## config.mk

```make
export PLATFORM = asap7
export DESIGN_NAME = quad_enc_decoder
export DESIGN_NICKNAME = d
export VERILOG_FILES = /design/src/rtl/quad_enc_decoder.sv
export SDC_FILE = /design/constraint.sdc
export NUM_CORES = 1
export LEC_CHECK = 0
export BUFFER_PORTS_ARGS = -buffer_cell BUFx4_ASAP7_75t_R
export CORE_AREA = 3 3 12.2 12.4
export CORNER = TC
export DETAILED_ROUTE_END_ITERATION = 16
export DIE_AREA = 0 0 15.2 15.4
export GPL_TIMING_DRIVEN = 1
export PLACE_DENSITY = 0.68
export SETUP_SLACK_MARGIN = 20.0
export SLEW_MARGIN = 20
export SYNTH_ARGS = -nofsm -noshare
export SYNTH_HDL_FRONTEND = slang
export SYNTH_SLANG_ARGS = --single-unit
```

## constraint.sdc

```tcl
# times in ps, capacitances in fF
create_clock -name clk -period 931 [get_ports clk]
set_clock_uncertainty 10 [all_clocks]
set_input_delay 139.65 -clock clk [delete_from_list [all_inputs] [get_ports clk]]
set_output_delay 139.65 -clock clk [all_outputs]
set_load 5 [all_outputs]
```

## src/rtl/quad_enc_decoder.sv

```systemverilog
// Quadrature encoder front end. It synchronises the A/B lines, applies a glitch filter to
// each channel, decodes the Gray sequence, and keeps a signed position count.
module quad_enc_decoder #(
  parameter int unsigned FILT_LEN = 4,
  parameter int unsigned CNT_W    = 16,
  parameter bit          X4       = 1'b0
) (
  input  logic             clk,
  input  logic             rst_n,
  input  logic             a,
  input  logic             b,
  input  logic             clr,
  output logic             step_cw,
  output logic             step_ccw,
  output logic             dir,
  output logic             err,
  output logic [CNT_W-1:0] pos
);

  localparam int unsigned       FCNT_W   = (FILT_LEN > 1) ? $clog2(FILT_LEN) : 1;
  localparam logic [FCNT_W-1:0] FCNT_MAX = FCNT_W'(FILT_LEN - 1);
  localparam logic signed [3:0] Q_FULL   = 4'sd4;
  localparam logic signed [3:0] Q_NFULL  = -4'sd4;
  localparam logic [1:0]        ST_00    = 2'b00;
  localparam logic [1:0]        ST_10    = 2'b10;
  localparam logic [1:0]        ST_11    = 2'b11;
  localparam logic [1:0]        ST_01    = 2'b01;

  logic              a_s1_q, a_s2_q, b_s1_q, b_s2_q;
  logic              filt_a_q, filt_a_d, filt_b_q, filt_b_d;
  logic [FCNT_W-1:0] cnt_a_q, cnt_a_d, cnt_b_q, cnt_b_d;
  logic [1:0]        prev_q;
  logic signed [3:0] q_q, q_d;
  logic              step_cw_q, step_cw_d, step_ccw_q, step_ccw_d;
  logic              dir_q, dir_d, err_q, err_d;
  logic [CNT_W-1:0]  pos_q, pos_d;

  logic [1:0]        cur_st;
  logic              quarter_up, quarter_dn, illegal;
  logic signed [3:0] q_inc, q_dec;

  assign step_cw  = step_cw_q;
  assign step_ccw = step_ccw_q;
  assign dir      = dir_q;
  assign err      = err_q;
  assign pos      = pos_q;

  // State that follows one cw quarter: 00 -> 10 -> 11 -> 01 -> 00
  function automatic logic [1:0] cw_next(input logic [1:0] s);
    case (s)
      ST_00:   cw_next = ST_10;
      ST_10:   cw_next = ST_11;
      ST_11:   cw_next = ST_01;
      default: cw_next = ST_00;
    endcase
  endfunction

  // State that follows one ccw quarter: 00 -> 01 -> 11 -> 10 -> 00
  function automatic logic [1:0] ccw_next(input logic [1:0] s);
    case (s)
      ST_00:   ccw_next = ST_01;
      ST_01:   ccw_next = ST_11;
      ST_11:   ccw_next = ST_10;
      default: ccw_next = ST_00;
    endcase
  endfunction

  // Per-channel filter: the output follows s2 only after FILT_LEN consecutive differing samples
  always_comb begin
    filt_a_d = filt_a_q;
    cnt_a_d  = cnt_a_q;
    filt_b_d = filt_b_q;
    cnt_b_d  = cnt_b_q;
    if (a_s2_q == filt_a_q) begin
      cnt_a_d = '0;
    end else if (cnt_a_q == FCNT_MAX) begin
      filt_a_d = a_s2_q;
      cnt_a_d  = '0;
    end else begin
      cnt_a_d = cnt_a_q + FCNT_W'(1);
    end
    if (b_s2_q == filt_b_q) begin
      cnt_b_d = '0;
    end else if (cnt_b_q == FCNT_MAX) begin
      filt_b_d = b_s2_q;
      cnt_b_d  = '0;
    end else begin
      cnt_b_d = cnt_b_q + FCNT_W'(1);
    end
  end

  assign cur_st     = {filt_a_q, filt_b_q};
  assign quarter_up = (cur_st == cw_next(prev_q));
  assign quarter_dn = (cur_st == ccw_next(prev_q));
  assign illegal    = (cur_st == ~prev_q);
  assign q_inc      = q_q + 4'sd1;
  assign q_dec      = q_q - 4'sd1;

  // Gray decode, sub-step accumulation (x1), and position update
  always_comb begin
    q_d        = q_q;
    step_cw_d  = 1'b0;
    step_ccw_d = 1'b0;
    err_d      = illegal;
    dir_d      = dir_q;
    pos_d      = pos_q;
    if (illegal) begin
      q_d = 4'sd0;
    end else if (quarter_up) begin
      if (X4) begin
        step_cw_d = 1'b1;
      end else if (cur_st == ST_00) begin
        step_cw_d = (q_inc == Q_FULL);
        q_d       = 4'sd0;
      end else begin
        q_d = q_inc;
      end
    end else if (quarter_dn) begin
      if (X4) begin
        step_ccw_d = 1'b1;
      end else if (cur_st == ST_00) begin
        step_ccw_d = (q_dec == Q_NFULL);
        q_d        = 4'sd0;
      end else begin
        q_d = q_dec;
      end
    end
    if (step_cw_d) begin
      dir_d = 1'b0;
      pos_d = pos_q + CNT_W'(1);
    end else if (step_ccw_d) begin
      dir_d = 1'b1;
      pos_d = pos_q - CNT_W'(1);
    end
    // Clear overrides the count update, but the step pulses and dir still report the step
    if (clr) begin
      pos_d = '0;
      q_d   = 4'sd0;
    end
  end

  // State registers
  always_ff @(posedge clk or negedge rst_n) begin
    if (!rst_n) begin
      a_s1_q     <= 1'b0;
      a_s2_q     <= 1'b0;
      b_s1_q     <= 1'b0;
      b_s2_q     <= 1'b0;
      filt_a_q   <= 1'b0;
      filt_b_q   <= 1'b0;
      cnt_a_q    <= '0;
      cnt_b_q    <= '0;
      prev_q     <= ST_00;
      q_q        <= 4'sd0;
      step_cw_q  <= 1'b0;
      step_ccw_q <= 1'b0;
      dir_q      <= 1'b0;
      err_q      <= 1'b0;
      pos_q      <= '0;
    end else begin
      a_s1_q     <= a;
      a_s2_q     <= a_s1_q;
      b_s1_q     <= b;
      b_s2_q     <= b_s1_q;
      filt_a_q   <= filt_a_d;
      filt_b_q   <= filt_b_d;
      cnt_a_q    <= cnt_a_d;
      cnt_b_q    <= cnt_b_d;
      prev_q     <= cur_st;
      q_q        <= q_d;
      step_cw_q  <= step_cw_d;
      step_ccw_q <= step_ccw_d;
      dir_q      <= dir_d;
      err_q      <= err_d;
      pos_q      <= pos_d;
    end
  end

endmodule

```

# Yosys cells after proc, flatten, opt, wreduce, memory -nomap -nowiden
# Cells that the tools add are included.
# word_totals
reg_bits,36
latchBits,0
mem_bits_rw,0
rom_bits,0
in_bits,5
out_inout_bits,20
word_cells,67
mem_count,0
# classes
n_addsub,6
multipliers,0
n_div,0
magnitude_cmp,0
n_eq_ne,12
shifts,0
n_mux,24
n_bitwise,3
reduce_logical,7
# op_table
op,count
$mux W16,3
$mux W4,6
$add A16 B1 Y16 const B,1
$sub A16 B1 Y16 const B,1
$pmux W2 S3,2
$mux W1,9
$eq A2 B2 Y1 const B,4
$mux W2,4
$eq A2 B2 Y1,3
$add A2 B1 Y2 const B,2
$add A4 B2 Y4 const B,1
$eq A4 B3 Y1 const B,1
$eq A4 B4 Y1 const B,1
$logic_not A2 Y1,2
$reduce_and A2 Y1,2
$reduce_bool A4 Y1,1
$sub A4 B2 Y4 const B,1
$reduce_bool A3 Y1,1
$eq A1 B1 Y1,2
$eq A2 B1 Y1 const B,1
$not A1 Y1,2
$not A2 Y2,1
$reduce_bool A2 Y1,1

# Logic depth before layout (Yosys ltp)
# Gate-level depths: netlist (run 1).
# logic_depth
depth_word,9
ltp_mapped,12
depth_no_buf,11

# Worst setup path after synthesis (run 1)
# OpenSTA, ideal clock, no wires.
# synth_path
path_type,reg2reg
start,register filt_a_q
end,register pos_q[4] (netlist: pos[4])
setup_time_ps,18.8
arrival_time_ps,370.0
setup_slack_ps,532.2
path_stages_with_launch,13
path_buffers,1
period_less_slack_ps,398.8
path_cell_list,DFFASRHQNx1 > BUFx6f > XOR2x1 > AND3x2 > NAND2x1 > INVx2 > FAx1 > INVx1 > AO22x2 > AND2x2 > AO21x1 > XNOR2x2 > AND2x2
# synth_between
elab_chain_len,6
elab_cells_between_ends,14
classes_between,3 x eq/ne; 9 x mux; 2 x reduce/logical
# synth_rtl
element,line_no,source
from (decl),30,"logic filt_a_q, filt_a_d, filt_b_q, filt_b_d;"
from (signal assigned),165,filt_a_q <= filt_a_d;
$logic_not A2 Y1,112,end else if (cur_st == ST_00) begin
$mux W1,112,
$mux W1,109,end else if (quarter_up) begin
$mux W1 *,107,if (illegal) begin
named net step_cw_d,34,"logic step_cw_q, step_cw_d, step_ccw_q, step_ccw_d;"
$mux W16,128,if (step_cw_d) begin
$mux W16,136,if (clr) begin
to (signal assigned),175,pos_q <= pos_d;
to (decl),36,"logic [CNT_W-1:0] pos_q, pos_d;"
# Mark *: on every way through the listed nets, which the timed path passes. The rest lies on a longest branch.
# A chain may end at the register's enable or synchronous reset.

# Final worst setup path (run 1)
# Ends and elaborated chain as after synthesis.

==> flow_summary.toml, run 1 <==
[place]
place.port_buffers = 24
place_congestion = 0.539
hpwlAfterDp_microns = 530

[timing]
setup_tns_ps = 0
setup_viol = 0
finalMaxSlewViolations = 0
tightest_slew_ps = 127
finalCritPeriodShare = 0.555
fmax_mhz = 1940
hold_viol_final = 0
max_slew_margin = 0.603
grt_setup_unrepaired = "false"
fin_crit_ps = 517

[power]
p_leak_nw = 29.6
p_per_area_nw_per_um2 = 5860
p_seq_frac = 0.297
p_clk_frac = 0.111
internal-power_uw = 140
vdd_ir_drop_max_v = 0.00111
p_switching_uw = 104
switching_share = 0.427
pwr-share-comb = 0.592

[run_status]
status = "finished, final reports clean"

[cts]
cts_setup_buffers = 0
cts.path.max_buffers = 2
ctsResizeCount = 0
clkSinkCount = 36
ctsHtreeMaxLevel = 2
clkTransAtPathRegs_ps = 35
cts_inserted_buffers = 5
clock-root-buffer = "BUFx2"
tritoncts = "built"
hold_buffers = 0
insertion_delay_ps = 53

[setup_path]
worstSetupEndpointType = "flop"
crit_type = "reg -> reg"
cp-start-kind = "flop"
critPathMaxFanout = 12
arrival_ps = 544
rr_worst_depth = 11
crit_required_ps = 959

[routing]
totalWireLength_microns = 712
drtAntennaViolNets = 0
drt_iter0_drc = 106
drc = 0
via_per_inst = 6.68
first_pass_iters = 2
vias = 2524
wl_per_cell_microns = 1.88

[floorplan]
core_sq_um = 81.3
pin_count = 25
fp.dieH_microns = 15.4
num_rows = 33
start_util = 0.451
fp.dieW_microns = 15.2
dieArea_sq_um = 234

[synthesis]
netlist_instances = 262
ys_seq_elements = 36
ys.flop_type = "DFFASRHQNx1"
synth_area_per_cell_sq_um = 0.140
synth_top_cell_by_area = "DFFASRHQNx1"
synth.yosys.seq_area_share = 0.372
async_flop_share = 1.00
synth_area_leaders = "DFFASRHQNx1 37%, XNOR2x2 5.7%, INVx1 3.9%, AND2x2 3.6%, AO21x1 3.3%"
synth_top_area_frac = 0.372
synth_cell_types = 41
syn-cell-area_sq_um = 36.7
ys_warn_count = 1

[min_path]
hp-class = "reg -> reg"
holdPathStages = 1

[global_routing]
grt_max_degree = 37
overflow = 0
gr-usage-m2 = 0.0917
m3_usage = 0.0665
grt_usage = 0.0372
m4_usage = 0.0155
grt_pass1_wl_microns = 1160
grt_pass1_vias = 2246
grt.busiest_layer = "M2"

[cells_and_area]
drive_gt1_frac = 0.298
final_nets = 317
syn_to_final_growth_pct = 13.5
antenna_cells = 0
final_util = 0.513

[job]
cap_viol_max_count = 0
==> power groups by stage <==
stage	logic, mW	registers, mW	clock network [mW]
after floorplan	0.144	0.0615	0
after global placement	0.144	0.0734	0
after detailed placement	0.145	0.0736	0
after CTS	0.145	0.0724	0.0279
after global routing	0.151	0.0742	0.0290
final	0.145	0.0725	0.0271
==> cells in the mapped netlist (2+ instances only) <==
| cell | n |
|---|---|
| OA21x2 | 8 |
| BUFx2 | 5 |
| AO22x2 | 5 |
| BUFx4f | 2 |
| AND2x2 | 15 |
| OAI21x1 | 7 |
| AO21x1 | 14 |
| XNOR2x2 | 13 |
| OR2x2 | 2 |
| BUFx3 | 7 |
| NOR2x1 | 9 |
| BUFx6f | 3 |
| INVx1 | 33 |
| NAND2x1 | 10 |
| DFFASRHQNx1 | 36 |
| OAI22x1 | 6 |
| OR3x1 | 10 |
| XOR2x2 | 7 |
| AND4x1 | 6 |
| AND5x1 | 3 |
| XNOR2x1 | 6 |
| OR5x1 | 4 |
| OA22x2 | 2 |
| AOI21x1 | 8 |
| OR4x1 | 10 |
| AND3x1 | 13 |
| AO22x1 | 4 |
==> layout make-up <==
cell class	instances	area, sq um
Clock buffer	7	0.642
Clock inverter	1	0.0729
Fill cell	430	39.6
Inverter	36	1.66
Multi-Input combinational cell	172	19.7
Sequential cell	36	13.6
Tap cell	66	1.92
Tie cell	36	1.57
Timing Repair Buffer	24	2.45
==> cells by family after synthesis <==
logic type | share of synthesized area
other | 0.00119
buffers and inverters | 0.0902
adders and majority gates | 0.00556
and+or+nand+nor | 0.229
DFF | 0.372
xor gates and xnor gates | 0.121
AOI/OAI and AO/OA | 0.182
==> metal layers <==
layer | up-vias | wire length (microns)
M7 | - | 0
M6 | 0 | 0
M5 | 0 | 13
M4 | 16 | 79
M3 | 143 | 329
M2 | 1421 | 289
M1 | 944 | -
==> per-stage QoR <==
stage                     hold slack, ps  total power [mW]  instance area, sq um  std cells  worst slack (ps)
after floorplan                     36.6             0.206                  38.2        297               532
after global placement              37.2             0.217                  41.0        370               434
after detailed placement            37.3             0.218                  41.0        370               423
after CTS                           35.1             0.245                  41.7        378               415
after global routing                36.7             0.254                  41.7        378               391
final                               35.0             0.244                  41.7        378               414
==> flip-flops by register name, summed over array words and instances, names as in the netlist, 2 cells and up <==
register,count
cnt_b_q,2
cnt_a_q,2
pos,16
prev_q,2
q_q,4
==> worst max-delay path: stages (launching register included) <==
cell	delay, ps
DFFASRHQNx1	99
XOR2x1	46
AND3x2	43
NAND2x1	55
INVx2	42
FAx1	47
INVx1	24
AO22x2	35
AND2x2	28
AO21x1	23
XNOR2x2	28
AND2x2	19
==> cells in the final DEF (no fill, tap or decap), drive strengths merged <==
cell type  instances
XNOR2             19
OA22               2
DFFASRHQN         36
OAI22              6
BUF               31
OR4               11
AND3              14
OR5                4
NAND3              1
AND4               7
AO22               9
TIEHI             36
AOI21              8
NOR2               9
OR2                2
OAI21              7
AO21              14
AND2              15
FA                 1
OR3               10
XOR2               8
AO31               1
INV               37
AND5               4
NAND2             10
OA211              1
AO32               1
OA21               8
==> worst paths after layout <==
| path | start | to | slack (ps) |
|---|---|---|---|
| worst max-delay path | filt_a_q$_DFFE_PN0P_ | pos[4]$_DFFE_PN0P_ | 414 |
| worst min-delay path | b_s1_q$_DFF_PN0_ | b_s2_q$_DFF_PN0_ | 35 |
| worst max register to register | filt_a_q$_DFFE_PN0P_ | pos[4]$_DFFE_PN0P_ | 414 |
| worst min register to register | b_s1_q$_DFF_PN0_ | b_s2_q$_DFF_PN0_ | 35 |
| max in group asynchronous | rst_n | prev_q[1]$_DFF_PN0_ | 791 |
| min in group asynchronous | rst_n | pos[13]$_DFFE_PN0P_ | 80 |
Power figures use the tool's default switching activity.
==> inputs of run 2 (changes only) <==
--- a/config.mk
+++ b/config.mk
@@ -11,7 +11,7 @@
 export DETAILED_ROUTE_END_ITERATION = 16
 export DIE_AREA = 0 0 15.2 15.4
 export GPL_TIMING_DRIVEN = 1
-export PLACE_DENSITY = 0.68
+export PLACE_DENSITY = 0.7
 export SETUP_SLACK_MARGIN = 20.0
 export SLEW_MARGIN = 20
 export SYNTH_ARGS = -nofsm -noshare
==> constraint.sdc (replaced) <==
# times in ps, capacitances in fF
create_clock -name clk -period 470 [get_ports clk]
set_clock_uncertainty 10 [all_clocks]
set_input_delay 70.5 -clock clk [delete_from_list [all_inputs] [get_ports clk]]
set_output_delay 70.5 -clock clk [all_outputs]
set_load 5 [all_outputs]
==> run 2 against run 1 <==
Net effect: sequential share of layout area shrank 0.62 points; count of clock-buffer cells in the layout decreased by 1; final area up 1.9%; hold slack lost 28 ps.
==> flow_summary.toml, run 2 (synthesis gave the netlist of run 1 again) <==
[floorplan]
fp.dieH_microns = 15.4
num_rows = 33
dieArea_sq_um = 234
start_util = 0.451
fp.dieW_microns = 15.2
core_sq_um = 81.3
pin_count = 25

[timing]
fmax_mhz = 2280
finalCritPeriodShare = 0.932
grt_setup_unrepaired = "false"
max_slew_margin = 0.710
hold_viol_final = 0
setup_viol = 0
setup_ws_ps = 31.9
finalMaxSlewViolations = 0
setup_tns_ps = 0
timing.hold.ws_ps = 6.53
tightest_slew_ps = 92.7
fin_crit_ps = 438

[setup_path]
crit_required_ps = 502
arrival_ps = 470
r2r_end = "pos[4]$_DFFE_PN0P_"
critPathMaxFanout = 11
crit_end = "pos[4]$_DFFE_PN0P_"
cp-start-kind = "flop"
crit_type = "reg -> reg"
worstSetupEndpointType = "flop"
r2r_slack_ps = 32
timing.rr.start = "prev_q[1]$_DFF_PN0_"
critPathLaunch = "prev_q[1]$_DFF_PN0_"
rr_worst_depth = 11

[global_routing]
m4_usage = 0.0135
gr-usage-m2 = 0.0804
grt_max_degree = 37
grt.busiest_layer = "M3"
grt_usage = 0.0378
grt_pass1_vias = 2236
m3_usage = 0.0816
overflow = 0
grt_pass1_wl_microns = 1170

[cts]
cts.path.max_buffers = 2
clkSinkCount = 36
clock-root-buffer = "BUFx2"
clkTransAtPathRegs_ps = 38
cts_inserted_buffers = 5
insertion_delay_ps = 56
ctsHtreeMaxLevel = 2
tritoncts = "built"

[place]
place.port_buffers = 24
post-place-ws_ps = 36.3
hpwlAfterDp_microns = 559
place_congestion = 0.548

[job]
cap_viol_max_count = 0

[cells_and_area]
largest_register_ffs = 16
final_util = 0.523
drive_gt1_frac = 0.318
layout_common_cells = "36 x DFFASRHQNx1, 36 x TIEHIx1, 33 x INVx1"
final_nets = 326
syn_to_final_growth_pct = 15.7
antenna_cells = 0

[routing]
drt_iter0_drc = 41
first_pass_iters = 3
totalWireLength_microns = 743
vias = 2475
via_per_inst = 6.40
drtAntennaViolNets = 0
wl_per_cell_microns = 1.92
drc = 0

[power]
p_seq_frac = 0.271
p_switching_uw = 213
vdd_ir_drop_max_v = 0.00285
pwr-share-comb = 0.618
p_per_area_nw_per_um2 = 11700
internal-power_uw = 285
p_leak_nw = 30.9
switching_share = 0.428
p_clk_frac = 0.111

[min_path]
hp-class = "in -> reg"

[run_status]
status = "finished, final reports clean"
[run 2: cell count changes in the layout (fill, tap and decap cells not counted)]
| cell | change |
|---|---|
| BUFx2 | -1 |
| BUFx3 | +9 |
| INVx4 | +1 |
[run 2: worst min-delay path by stage]
stage,startpoint,to,slack (ps),depth (start not counted)
2_1_floorplan,a_s1_q$_DFF_PN0_,a_s2_q$_DFF_PN0_,37,1
3_3_place_gp,a_s1_q$_DFF_PN0_,a_s2_q$_DFF_PN0_,38,1
3_5_place_dp,a_s1_q$_DFF_PN0_,a_s2_q$_DFF_PN0_,39,1
4_1_cts,b,b_s1_q$_DFF_PN0_,5,1
5_1_grt,b,b_s1_q$_DFF_PN0_,2,1
6_report,b,b_s1_q$_DFF_PN0_,7,1
[run 2: cell type report]
cell class              instances  area (sq um)
fillers                       438          38.8
multi-input cells             172          19.7
flip-flops and latches         36          13.6
repair buffers                 33          3.24
well taps                      66          1.92
inverters                      36          1.66
tie cells                      36          1.57
clock buffers                   6         0.569
clock inverters                 2         0.160
[run 2: critical path, stage by stage, from the launching register on]
cell	delay, ps
DFFASRHQNx1	82
XNOR2x1	37
AND3x2	38
NAND2x1	26
INVx2	26
FAx1	44
INVx1	26
AO22x2	35
AND2x2	28
AO21x1	23
XNOR2x2	28
AND2x2	19
[run 2: timing repair]
action	in CTS	in global routing
gates resized for setup	0	0
setup buffers	0	4
endpoints found under the setup margin	0	3
hold buffers	0	0
hold endpoints to repair	0	0
[run 2: metrics by stage]
step                      cells  instance area, sq um  power, mW
after floorplan             297                  38.2      0.407
after global placement      375                  41.4      0.436
after detailed placement    375                  41.4      0.438
after CTS                   383                  42.1      0.493
after global routing        387                  42.5      0.519
final                       387                  42.5      0.499
[run 2: power groups by stage]
stage	Sequential, mW	Combinational (mW)	Clock (mW)
after floorplan	0.122	0.286	0
after global placement	0.138	0.297	0
after detailed placement	0.138	0.299	0
after CTS	0.136	0.301	0.0562
after global routing	0.138	0.323	0.0585
final	0.135	0.308	0.0552
[run 2: routing by layer]
metal  up-vias  wire [microns]  share of wire
M4          22              54          0.073
M3         113             400           0.54
M5           0              10          0.013
M6           0               0              0
M2        1378             277           0.37
M7           -               0              0
M1         962               -              -
==> inputs of run 3 (changes only) <==
--- a/config.mk
+++ b/config.mk
@@ -11,8 +11,10 @@
 export DETAILED_ROUTE_END_ITERATION = 16
 export DIE_AREA = 0 0 15.2 15.4
 export GPL_TIMING_DRIVEN = 1
+export MAX_ROUTING_LAYER = M5
 export PLACE_DENSITY = 0.7
 export SETUP_SLACK_MARGIN = 20.0
+export SKIP_CTS_REPAIR_TIMING = 1
 export SLEW_MARGIN = 20
 export SYNTH_ARGS = -nofsm -noshare
 export SYNTH_HDL_FRONTEND = slang
==> run 3 against run 2 <==
Net effect: non-clock buffer count is 1 higher; final area is 0.34% higher; worst setup slack better by 5.0 ps; highest routed layer unchanged.
==> flow_summary.toml, run 3 (synthesis gave the netlist of run 1 again) <==
[run_status]
status = "finished, final reports clean"

[power]
vdd_ir_drop_max_v = 0.00299
p_per_area_nw_per_um2 = 11800
p_leak_nw = 31.1

[timing]
finalMaxSlewViolations = 0
tightest_slew_ps = 90.4
setup_viol = 0
fmax_mhz = 2310
finalCritPeriodShare = 0.921
max_slew_margin = 0.718
hold_viol_final = 0
setup_ws_ps = 36.9
grt_setup_unrepaired = "false"
setup_tns_ps = 0
fin_crit_ps = 433

[setup_path]
worstSetupEndpointType = "flop"
cp-start-kind = "flop"
arrival_ps = 460
rr_worst_depth = 12
path_buf_inv = 2
r2r_slack_ps = 37
cpLargestDelayFamily = "simple AND/OR/NAND/NOR gates"
crit_required_ps = 497
cp_cell_sequence = "XNOR2x1, AND3x2, NAND2x1, INVx2, FAx1, BUFx3, NAND2x1, AO31x2, AND5x1, OAI22x1, XNOR2x1, AO22x2"
critPathMaxFanout = 11
critPathLaunch = "prev_q[1]$_DFF_PN0_"
crit_type = "reg -> reg"
crit_cells = 12
slowest_delay_ps = 79
crit_end = "pos[8]$_DFFE_PN0P_"
r2r_end = "pos[8]$_DFFE_PN0P_"
timing.rr.start = "prev_q[1]$_DFF_PN0_"
critPathSlowestCell = "DFFASRHQNx1"

[floorplan]
fp.dieH_microns = 15.4
start_util = 0.451
pin_count = 25
core_sq_um = 81.3
num_rows = 33
dieArea_sq_um = 234
fp.dieW_microns = 15.2

[cts]
tritoncts = "built"
cts_inserted_buffers = 5
cts.path.max_buffers = 2
ctsHtreeMaxLevel = 2
clkTransAtPathRegs_ps = 35
insertion_delay_ps = 53
clock-root-buffer = "BUFx2"
clkSinkCount = 36

[routing]
wl_per_cell_microns = 1.91
drtAntennaViolNets = 0
wl_m3_microns = 403
via_per_inst = 6.57
drt_iter0_drc = 83
vias = 2551
drt-m2-wl_microns = 274
first_pass_iters = 3
drc = 0
routed-wl-m4_microns = 55
totalWireLength_microns = 743

[cells_and_area]
largest_register_ffs = 16
layout_common_cells = "36 x DFFASRHQNx1, 36 x TIEHIx1, 33 x INVx1"
antenna_cells = 0
nFillCells = 445
syn_to_final_growth_pct = 16.1
drive_gt1_frac = 0.320
final_nets = 327

[place]
place.port_buffers = 24
place_congestion = 0.601
hpwlAfterDp_microns = 563
post-place-ws_ps = 35.9

[global_routing]
grt_usage = 0.0496
grt_pass1_wl_microns = 1180
overflow = 0
grt_pass1_vias = 2315
grt_max_degree = 37

[job]
cap_viol_max_count = 0

[min_path]
hp-class = "in -> reg"
## run 3: worst min-delay path by stage
stage	from	to	cells past startpoint	slack, ps
finish	b	b_s1_q$_DFF_PN0_	1	9
global route	b	b_s1_q$_DFF_PN0_	1	3
CTS	b	b_s1_q$_DFF_PN0_	1	6
detailed placement	b_s1_q$_DFF_PN0_	b_s2_q$_DFF_PN0_	1	39
global placement	a_s1_q$_DFF_PN0_	a_s2_q$_DFF_PN0_	1	38
floorplan	a_s1_q$_DFF_PN0_	a_s2_q$_DFF_PN0_	1	37
## run 3: area by class of cell
class,instances,area (sq um),share of cell area
clock buffer,7,0.714,0.0168
tap,66,1.92,0.0451
clock inverter,1,0.0729,0.00171
multi-input combinational,172,19.7,0.462
sequential,36,13.6,0.320
timing repair buffer,34,3.32,0.0780
tie,36,1.57,0.0369
inverter,36,1.66,0.0390
## run 3: worst register-to-register path, delay by kind of cell (launching register included)
kind	cells	stage delay, ps
compound gates	3	64
xor+xnor	2	49
fa+ha+maj	1	30
buf+inv	2	57
flops	1	79
simple gates	4	129
## run 3: stage by stage
step	instance area [sq um]	util	cells	hold WS (ps)	power, mW
4_1_cts	42.2	0.519	383	6.40	0.495
5_1_grt	42.6	0.524	388	2.70	0.522
3_5_place_dp	41.4	0.509	375	39.1	0.439
3_3_place_gp	41.4	0.509	375	38.0	0.436
6_report	42.6	0.524	388	8.83	0.501
2_1_floorplan	38.2	-	297	36.6	0.407
## run 3: per-layer routing
layer | GRT usage | part of all wire
M5 | 0.00648 | 0.012
M6 | - | 0
M3 | 0.0827 | 0.54
M7 | - | 0
M2 | 0.0821 | 0.37
M4 | 0.0118 | 0.074
## run 3: power by group
group	leakage, nW	internal [mW]	switching, mW	total, mW
clock	0.895	0.0259	0.0307	0.0566
sequential	5.70	0.101	0.0350	0.136
combinational	24.5	0.164	0.145	0.309
total	31.1	0.290	0.211	0.501
